File: src/rtl/rib_pkg.sv
// Shared types and constants for the RIB data-memory responder.
package rib_pkg;

    localparam int unsigned RIB_ADDR_W   = 32;
    localparam int unsigned RIB_DATA_W   = 32;
    localparam logic [31:0] RIB_ERR_DATA = 32'hDEAD_BEEF;

    typedef enum logic [2:0] {
        ST_IDLE,
        ST_WR_REQ,
        ST_RD_REQ,
        ST_RD_WAIT,
        ST_DONE
    } rib_slv_state_e;

endpackage

File: src/rtl/rib_wdog_cnt.sv
// Per-transaction watchdog: counts enabled cycles, expires on the TIMEOUT_CYC-th one.
// TIMEOUT_CYC = 0 never expires.
module rib_wdog_cnt #(
    parameter int unsigned TIMEOUT_CYC = 256
) (
    input  logic clk_i,
    input  logic rst_i,
    input  logic clr_i,
    input  logic en_i,
    output logic expire_o
);

    localparam int unsigned CNT_W = (TIMEOUT_CYC > 1) ? $clog2(TIMEOUT_CYC) : 1;
    localparam logic [CNT_W-1:0] LAST = (TIMEOUT_CYC == 0) ? '0 : CNT_W'(TIMEOUT_CYC - 1);

    logic [CNT_W-1:0] cnt_q, cnt_d;

    always_ff @(posedge clk_i or posedge rst_i) begin
        if (rst_i) begin
            cnt_q <= '0;
        end else begin
            cnt_q <= cnt_d;
        end
    end

    always_comb begin
        cnt_d = cnt_q;
        if (clr_i) begin
            cnt_d = '0;
        end else if (en_i && (cnt_q != LAST)) begin
            cnt_d = cnt_q + 1'b1;
        end
    end

    assign expire_o = (TIMEOUT_CYC != 0) && en_i && (cnt_q == LAST);

endmodule

File: src/rtl/rib_mem_slave.sv
// RIB data-memory responder: core level requests -> SRAM req/gnt/rvalid, with hold and watchdog.
// Optional build macro RIB_POSTED_WR_EN enables a single-entry posted write buffer.
module rib_mem_slave
    import rib_pkg::*;
#(
    parameter int unsigned ADDR_W      = RIB_ADDR_W,
    parameter int unsigned DATA_W      = RIB_DATA_W,
    parameter int unsigned TIMEOUT_CYC = 256
) (
    input  logic              clk_i,
    input  logic              rst_i,
    input  logic              mem_rib_rreq_i,
    input  logic [ADDR_W-1:0] mem_raddr_i,
    input  logic              mem_rib_wreq_i,
    input  logic              mem_wen_i,
    input  logic [ADDR_W-1:0] mem_waddr_i,
    input  logic [DATA_W-1:0] mem_wdata_i,
    output logic [DATA_W-1:0] mem_rdata_o,
    output logic              rib_hold_flag_o,
    output logic              bus_err_o,
    output logic              sram_req_o,
    output logic              sram_we_o,
    output logic [ADDR_W-1:0] sram_addr_o,
    output logic [DATA_W-1:0] sram_wdata_o,
    input  logic              sram_gnt_i,
    input  logic              sram_rvalid_i,
    input  logic [DATA_W-1:0] sram_rdata_i
);

`ifdef RIB_POSTED_WR_EN
    localparam bit POSTED = 1'b1;
`else
    localparam bit POSTED = 1'b0;
`endif

    rib_slv_state_e    state_q, state_d;
    logic [ADDR_W-1:0] waddr_q, waddr_d, raddr_q, raddr_d;
    logic [DATA_W-1:0] wdata_q, wdata_d, rdata_q, rdata_d;
    logic              rd_pend_q, rd_pend_d;
    logic              err_q, err_d;
    logic              posted_q, posted_d;
    logic              wr_req, any_req, wd_en, wd_expire;
    rib_slv_state_e    wr_end;

    assign wr_req  = mem_rib_wreq_i && mem_wen_i;
    assign any_req = wr_req || mem_rib_rreq_i;
    assign wd_en   = state_q inside {ST_WR_REQ, ST_RD_REQ, ST_RD_WAIT};
    // A posted drain returns straight to IDLE: the core already advanced when it was captured.
    assign wr_end  = posted_q ? ST_IDLE : ST_DONE;

    rib_wdog_cnt #(.TIMEOUT_CYC(TIMEOUT_CYC)) u_wdog (
        .clk_i    (clk_i),
        .rst_i    (rst_i),
        .clr_i    (state_d != state_q),
        .en_i     (wd_en),
        .expire_o (wd_expire)
    );

    always_ff @(posedge clk_i or posedge rst_i) begin
        if (rst_i) begin
            state_q   <= ST_IDLE;
            waddr_q   <= '0;
            raddr_q   <= '0;
            wdata_q   <= '0;
            rdata_q   <= '0;
            rd_pend_q <= 1'b0;
            err_q     <= 1'b0;
            posted_q  <= 1'b0;
        end else begin
            state_q   <= state_d;
            waddr_q   <= waddr_d;
            raddr_q   <= raddr_d;
            wdata_q   <= wdata_d;
            rdata_q   <= rdata_d;
            rd_pend_q <= rd_pend_d;
            err_q     <= err_d;
            posted_q  <= posted_d;
        end
    end

    always_comb begin
        state_d   = state_q;
        waddr_d   = waddr_q;
        raddr_d   = raddr_q;
        wdata_d   = wdata_q;
        rdata_d   = rdata_q;
        rd_pend_d = rd_pend_q;
        posted_d  = posted_q;
        err_d     = 1'b0;
        unique case (state_q)
            ST_IDLE: begin
                posted_d = POSTED && wr_req && !mem_rib_rreq_i;
                if (any_req) begin
                    waddr_d   = mem_waddr_i;
                    wdata_d   = mem_wdata_i;
                    raddr_d   = mem_raddr_i;
                    rd_pend_d = mem_rib_rreq_i;
                    state_d   = wr_req ? ST_WR_REQ : ST_RD_REQ;
                end
            end
            ST_WR_REQ: begin
                if (sram_gnt_i) begin
                    state_d = rd_pend_q ? ST_RD_REQ : wr_end;
                end else if (wd_expire) begin
                    rd_pend_d = 1'b0;
                    err_d     = 1'b1;
                    state_d   = wr_end;
                end
            end
            ST_RD_REQ: begin
                if (sram_gnt_i) begin
                    state_d = ST_RD_WAIT;
                end else if (wd_expire) begin
                    rdata_d = DATA_W'(RIB_ERR_DATA);
                    err_d   = 1'b1;
                    state_d = ST_DONE;
                end
            end
            ST_RD_WAIT: begin
                if (sram_rvalid_i) begin
                    rdata_d = sram_rdata_i;
                    state_d = ST_DONE;
                end else if (wd_expire) begin
                    rdata_d = DATA_W'(RIB_ERR_DATA);
                    err_d   = 1'b1;
                    state_d = ST_DONE;
                end
            end
            default: begin
                state_d = ST_IDLE;
            end
        endcase
    end

    always_comb begin
        sram_req_o      = 1'b0;
        sram_we_o       = 1'b0;
        sram_addr_o     = '0;
        sram_wdata_o    = '0;
        rib_hold_flag_o = 1'b0;
        unique case (state_q)
            ST_IDLE: begin
                rib_hold_flag_o = POSTED ? mem_rib_rreq_i : any_req;
            end
            ST_WR_REQ: begin
                sram_req_o      = 1'b1;
                sram_we_o       = 1'b1;
                sram_addr_o     = waddr_q;
                sram_wdata_o    = wdata_q;
                rib_hold_flag_o = posted_q ? any_req : 1'b1;
            end
            ST_RD_REQ: begin
                sram_req_o      = 1'b1;
                sram_addr_o     = raddr_q;
                rib_hold_flag_o = 1'b1;
            end
            ST_RD_WAIT: begin
                rib_hold_flag_o = 1'b1;
            end
            default: begin
                rib_hold_flag_o = 1'b0;
            end
        endcase
    end

    assign mem_rdata_o = rdata_q;
    assign bus_err_o   = err_q;

endmodule

File: config.mk
export PLATFORM = asap7
export DESIGN_NAME = rib_mem_slave
export DESIGN_NICKNAME = d
export VERILOG_FILES = /design/src/rtl/rib_pkg.sv /design/src/rtl/rib_wdog_cnt.sv /design/src/rtl/rib_mem_slave.sv
export SDC_FILE = /design/constraint.sdc
export NUM_CORES = 1
export LEC_CHECK = 0
export BUFFER_PORTS_ARGS = -buffer_cell BUFx4_ASAP7_75t_R
export CELL_PAD_IN_SITES_DETAIL_PLACEMENT = 0
export CELL_PAD_IN_SITES_GLOBAL_PLACEMENT = 1
export CORE_UTILIZATION = 45
export CORNER = BC
export CTS_CLUSTER_SIZE = 28
export DETAILED_ROUTE_END_ITERATION = 7
export GPL_TIMING_DRIVEN = 0
export PLACE_DENSITY_LB_ADDON = 0.1
export SYNTH_ARGS = -nofsm -noshare
export SYNTH_HDL_FRONTEND = slang
export SYNTH_SLANG_ARGS = --single-unit
File: constraint.sdc
# times in ps, capacitances in fF
create_clock -name clk_i -period 440 [get_ports clk_i]
set_input_delay 66 -clock clk_i [delete_from_list [all_inputs] [get_ports clk_i]]
set_output_delay 66 -clock clk_i [all_outputs]
set_load 0.5 [all_outputs]
==> metrics.txt, run 1 <==
run status=finished clean; largest net degree at the start of global routing=61; starting DRC count in detailed routing=104; I/O pins=235; Finished Cell Area=136 um2; Area contributors post-synth=DFFASRHQNx1 55%, OA21x2 10%, NAND2x1 9.2%, OAI22x1 4.8%, AOI22x1 3.8%; Worst Skew=4.38 ps; final WL=2270 um; antenna-violating nets left=0; core area=213 um2; final net count=1132; Max FO, Critical Path=10; critical path class=reg2out; RePlAce Congestion=0.553; Clock Latency Late Sink=62 ps; Netlist cell types=35; cell mode on critical path=BUFx3; routed length per instance=2.03 um; TritonCTS clock tree=built; critical path's slowest cell=DFFASRHQNx1; Tcrit/Tclk final=0.763; CP Capture Type=output port; placed inst area=131 um2; clk buf depth=2; Final min period=336 ps; Cells after DPL=1086; mapped cell area=97.1 um2; CTS Buf Count=17; register area=53.5 um2; I/O Buffers=234; DRC=0; PD cells=21600 nW/um2; number of global-route vias before repair=6662; GRT Total Usage=0.0999; Sequential Power Share=0.352; first-pass GRT wire length=3530 um; Clock Pin Slew Worst Setup and Hold Paths=12 ps; post-synthesis sequential area ratio=0.550; fin cells=1118; CP arrival=270 ps; Max-cap violations=0; Least-Margin Pin Slew=133 ps; Slew HR=0.583; area delta synth->final=40.6%; CTS root buf=BUFx4; buffers and inverters on the worst path=6; Rows=54; WHS=21.0 ps; layout cell share with drive strength beyond 1=0.433; via count=7169; Overflow after GRT=0; Fin. Hold Viols=0; Critical Path Source Type=flip-flop; die width=16.7 um; Die Span Y=16.7 um; max-slew violations=0; cells after synthesis=602; Initial DRT Pass Iterations=4; Syn. warnings=1; clock network fraction of total power=0.177; clk sinks=141; delay-heaviest family, CP=buffers and inverters; hpwl dp=1710 um; Mapped Avg Cell Area=0.161 um2; Int Pwr=0.00198 W; Pleak=69.2 nW; final core occ=0.640; VDD IR max=5860 uV; RSZ-0062 raised after global routing=no; post-CTS setup buffers=0; # setup viols final=0; top-area cell type share of the netlist area=0.550; Initial Util=0.455; switch share=0.328; footprint of the multi-input gates=36.9 um2; crit-path cells=BUFx3 > INVx1 > OR3x1 > BUFx2 > BUFx3 > BUFx3 > NAND2x1 > BUFx4; Comb power frac=0.471; Net Switching=0.000968 W; vias per inst=6.41; # hold bufs at CTS=0; ant diodes=0; cells resized by post-CTS repair=0; max frequency=2980 MHz; Filler cells=1168; Hold WC Path Type=in2reg; Seq cells post-synth=141; Die Area=279 um2; CTS H-tree depth=4; Crit path required time=374 ps; CP peak stage delay=39 ps; Total Neg Setup Slack=0 ps; cell taking the most area after synthesis=DFFASRHQNx1
==> worst reg2reg max path: stages (launching register included) <==
cell,delay [ps]
DFFASRHQNx1,52
OR4x1,34
OR4x2,39
AO221x2,36
BUFx6f,23
AOI22x1,15
==> layout by cell type (no fill, tap or decap), types with 20 or more instances in the layout <==
cell type    netlist  routed
NOR2x1            34      34
TIEHIx1            1     141
OAI22x1           32      32
BUFx4              0     235
DFFASRHQNx1      141     141
BUFx3             20      20
AOI22x1           25      25
INVx1             65      64
BUFx2             19      21
NAND2x1          102     102
OA21x2            97      97
==> final timing paths <==
path	depth (start not counted)	end	slack (ps)	from
min in group asynchronous	2	mem_rdata_o[12]	29	rst_i
setup reg to reg	5	mem_rdata_o[23]	223	u_wdog.cnt_q[0]
hold / removal	3	mem_rdata_o[2]	21	sram_rdata_i[2]
setup / recovery	8	sram_req_o	104	state_q[2]
max in group asynchronous	3	u_wdog.cnt_q[7]	315	rst_i
hold reg to reg	1	mem_rdata_o[28]	40	mem_rdata_o[28]
==> metrics by stage <==
step | power, W | setup WS, ps
2_1_floorplan | 0.00195 | 111
4_1_cts | 0.00297 | 104
5_1_grt | 0.00305 | 93.1
3_5_place_dp | 0.00245 | 157
3_3_place_gp | 0.00245 | 19.4
6_report | 0.00295 | 104
==> routing by layer <==
metal  share of wire  vias to the layer above  track usage  routed length (um)
M5             0.070                        4       0.0489                 158
M7                 0                        -            0                   0
M1                 -                     2637            -                   -
M4              0.11                      152       0.0394                 255
M6                 0                        0            0                   0
M3              0.44                      488        0.174                1000
M2              0.38                     3888        0.237                 852
==> synthesized netlist by cell type <==
cell type and count:
DFFASRHQNx1 141, NAND2x1 102, OA21x2 97, INVx1 65, NOR2x1 34, OAI22x1 32, AOI22x1 25, BUFx3 20
BUFx2 19, AND3x1 9, AND2x2 7, AO22x2 6, OR3x1 6, BUFx6f 4, OAI21x1 4, OR4x1 4
XOR2x2 4, AO21x1 3, AO22x1 2, AO32x1 2, OR2x2 2, AND2x4 1, AND4x1 1, AND5x1 1
AO221x2 1, AOI211x1 1, AOI21x1 1, BUFx4f 1, INVx2 1, OA211x2 1, OA22x2 1, OA31x2 1
OR2x4 1, OR4x2 1, TIEHIx1 1
==> flip-flops by register name (all words and copies together), names as in the netlist <==
signal / count
rd_pend_q: 1
wdata_q: 32
raddr_q: 32
waddr_q: 32
u_wdog.cnt_q: 8
state_q: 3
bus_err_o: 1
mem_rdata_o: 32
==> logic make-up (layout without fill, tap and decap cells) <==
family | Yosys count | in the layout | synth area share
compound gates | 177 | 177 | 0.219
simple gates | 169 | 169 | 0.154
flops | 141 | 141 | 0.550
buf+inv | 110 | 378 | 0.0694
xor+xnor | 4 | 4 | 0.00661
other cells | 1 | 141 | 0.000450
==> final cells by class <==
| cell class | count | area share |
|---|---|---|
| tie | 141 | 0.0452 |
| buffer | 44 | 0.0281 |
| clock buffer | 26 | 0.0369 |
| sequential | 141 | 0.392 |
| timing repair buffer | 236 | 0.180 |
| clock inverter | 6 | 0.00385 |
| multi-input combinational | 350 | 0.270 |
| inverter | 66 | 0.0215 |
| tap | 108 | 0.0231 |
==> power groups by stage <==
stage	combinational (W)	clock (W)	sequential [W]
3_5_place_dp	0.00140	0	0.00105
3_3_place_gp	0.00139	0	0.00106
2_1_floorplan	0.000913	0	0.00104
5_1_grt	0.00146	0.000542	0.00105
6_report	0.00139	0.000521	0.00104
4_1_cts	0.00140	0.000526	0.00104
Power figures use the tool's default switching activity.
==> run 2, diff against run 1 <==
Settings changed: CORE_UTILIZATION 45 to 42.
Clock period 440 ps to 340 ps, I/O delays scaled along.
==> run 2 against run 1 <==
Non-clock buffer count stayed put. Global-route usage fell by 0.28 points. Sequential share of layout area rose by 0.18 points. Combinational power up 29%. Flip-flop and latch count unchanged. Utilization fell by 4.8 points. Total power grew 27%. Critical path depth unchanged. First-iteration DRC count increased by 38%. Worst hold slack worse by 16 ps. Critical path type unchanged. Critical endpoint unchanged. Largest power group unchanged.
==> metrics.txt, run 2 (synthesis gave the netlist of run 1 again) <==
CP arrival=273 ps (+3 ps); vias per inst=6.34 (-1.1%); Cells after DPL=1090 (+0.37%); Initial DRT Pass Iterations=2 (-2); number of global-route vias before repair=6733 (+1.1%); Tcrit/Tclk final=0.954; Pleak=68.5 nW (-1.0%); commonest cells after routing, fill and taps aside=235 x BUFx4, 141 x DFFASRHQNx1, 141 x TIEHIx1; Max FO, Critical Path=10 (unchanged); DR WL M3=1020 um (+1.4%); Die Span Y=17.2 um (+3.1%); # hold bufs at CTS=0 (unchanged); first-pass GRT wire length=3650 um (+3.3%); routed length per instance=2.07 um (+2.1%); critical path class=reg2out; crit-path cells=BUFx4f > INVx2 > OR3x1 > BUFx2 > BUFx3 > BUFx3 > NAND2x1 > BUFx4; CP peak stage delay=41 ps (+2 ps); Finished Cell Area=136 um2 (-0.46%); Die Area=296 um2 (+6.3%); most common cell after layout, fill and taps aside=BUFx4; Initial Util=0.423 (-0.0319); Fin. Hold Viols=0 (unchanged); WHS=4.86 ps (-16.2 ps); HP Start=sram_rdata_i[26]; I/O Buffers=234 (unchanged); core area=229 um2 (+7.5%); R2R Path End=waddr_q[28]; critical path's slowest cell=DFFASRHQNx1; layout cell share with drive strength beyond 1=0.431 (-0.00169); Min-Delay Endpoint=mem_rdata_o[26]; antenna-violating nets left=0 (unchanged); CTS Buf Count=17 (unchanged); CTS H-tree depth=4 (unchanged); setup ws final=15.7 ps (-88.4 ps); clk sinks=141 (unchanged); Clock Latency Late Sink=63 ps (about the same); CP Capture Type=output port; cells resized by post-CTS repair=0 (unchanged); Least-Margin Pin Slew=131 ps (-2.70 ps); I/O pins=235 (unchanged); Clock Pin Slew Worst Setup and Hold Paths=13 ps (about the same); Overflow after GRT=0 (unchanged); R2R Path Start=state_q[1]; max frequency=3080 MHz; VDD IR max=6910 uV (+18%); largest net degree at the start of global routing=54 (-11%); final WL=2320 um (+2.2%); setup slack at placement=81.6 ps (-75.5 ps); die width=17.2 um (+3.1%); slack of the worst reg-to-reg path=121 ps (-102 ps); max-slew violations=0 (unchanged); Crit path required time=289 ps (-85 ps); Worst Skew=4.57 ps (+0.191 ps); Rows=56 (+3.7%); Filler cells=1241 (+6.3%); M4 routed WL=268 um (+5.1%); cell mode on critical path=BUFx3; starting DRC count in detailed routing=144 (+38%); FF-to-FF path depth=8 (+3); fin cells=1119 (+0.089%); DRC=0 (unchanged); RSZ-0062 raised after global routing=no; Max-cap violations=0 (unchanged); footprint of the multi-input gates=36.9 um2 (unchanged); Hold Path Cell Cnt=3 (unchanged); area delta synth->final=39.9%; PD cells=27600 nW/um2 (+28%); placed inst area=131 um2 (about the same); final net count=1132 (unchanged); hpwl dp=1750 um (+2.3%); ant diodes=0 (unchanged); run status=finished clean; RePlAce Congestion=0.545 (-1.4%); GRT Total Usage=0.0971 (-0.00280); # setup viols final=0 (unchanged); post-CTS setup buffers=0 (unchanged); clk buf depth=2 (unchanged); Critical Path Source Type=flip-flop; CTS root buf=BUFx4; WL M2=885 um (+3.9%); via count=7093 (-1.1%); Hold WC Path Type=in2reg; Slew HR=0.591 (+0.00843); register area=53.5 um2 (unchanged); TritonCTS clock tree=built; Final min period=324 ps
## run 2: worst max path at each step
stage / depth (start not counted) / slack, ps / to / start
final: 8 / 16 / sram_req_o / state_q[1]
after global placement: 2 / -66 / waddr_q[19] / rst_i
after global routing: 8 / 5 / sram_req_o / state_q[1]
after floorplan: 1 / 26 / bus_err_o / rst_i
after detailed placement: 8 / 82 / sram_req_o / state_q[1]
after CTS: 8 / 15 / sram_req_o / state_q[1]
## run 2: worst max-delay path: cells and delay by family (launching register included)
| kind | cells | cell delay [ps] |
|---|---|---|
| buffers and inverters | 6 | 128 |
| DFF | 1 | 41 |
| and+or+nand+nor | 2 | 36 |
## run 2: through the flow
step / utilization / total power (W) / TNS (ps)
2_1_floorplan: - / 0.00252 / 0
3_3_place_gp: 0.568 / 0.00317 / -8369
3_5_place_dp: 0.571 / 0.00317 / 0
4_1_cts: 0.592 / 0.00378 / 0
5_1_grt: 0.592 / 0.00389 / 0
6_report: 0.592 / 0.00375 / 0
## run 2: area by class of cell
class / instances / area share
flip-flops and latches: 141 / 0.393
multi-input cells: 350 / 0.271
repair buffers: 236 / 0.180
tie cells: 141 / 0.0454
clock buffers: 20 / 0.0299
plain buffers: 44 / 0.0282
well taps: 112 / 0.0240
inverters: 66 / 0.0216
clock inverters: 9 / 0.00547
## run 2: where the power goes
| part | switching, W | leakage, nW | internal (W) |
|---|---|---|---|
| Sequential | 0.000256 | 17.0 | 0.00109 |
| Clock | 0.000257 | 4.43 | 0.000351 |
| Combinational | 0.000742 | 47.1 | 0.00106 |
| Total | 0.00125 | 68.5 | 0.00250 |
## run 2: metal layers
layer	up-vias	part of all wire	global-route usage
M7	-	0	0
M6	0	0	0
M5	0	0.065	0.0407
M4	155	0.12	0.0484
M3	471	0.44	0.170
M2	3833	0.38	0.225
M1	2634	-	-
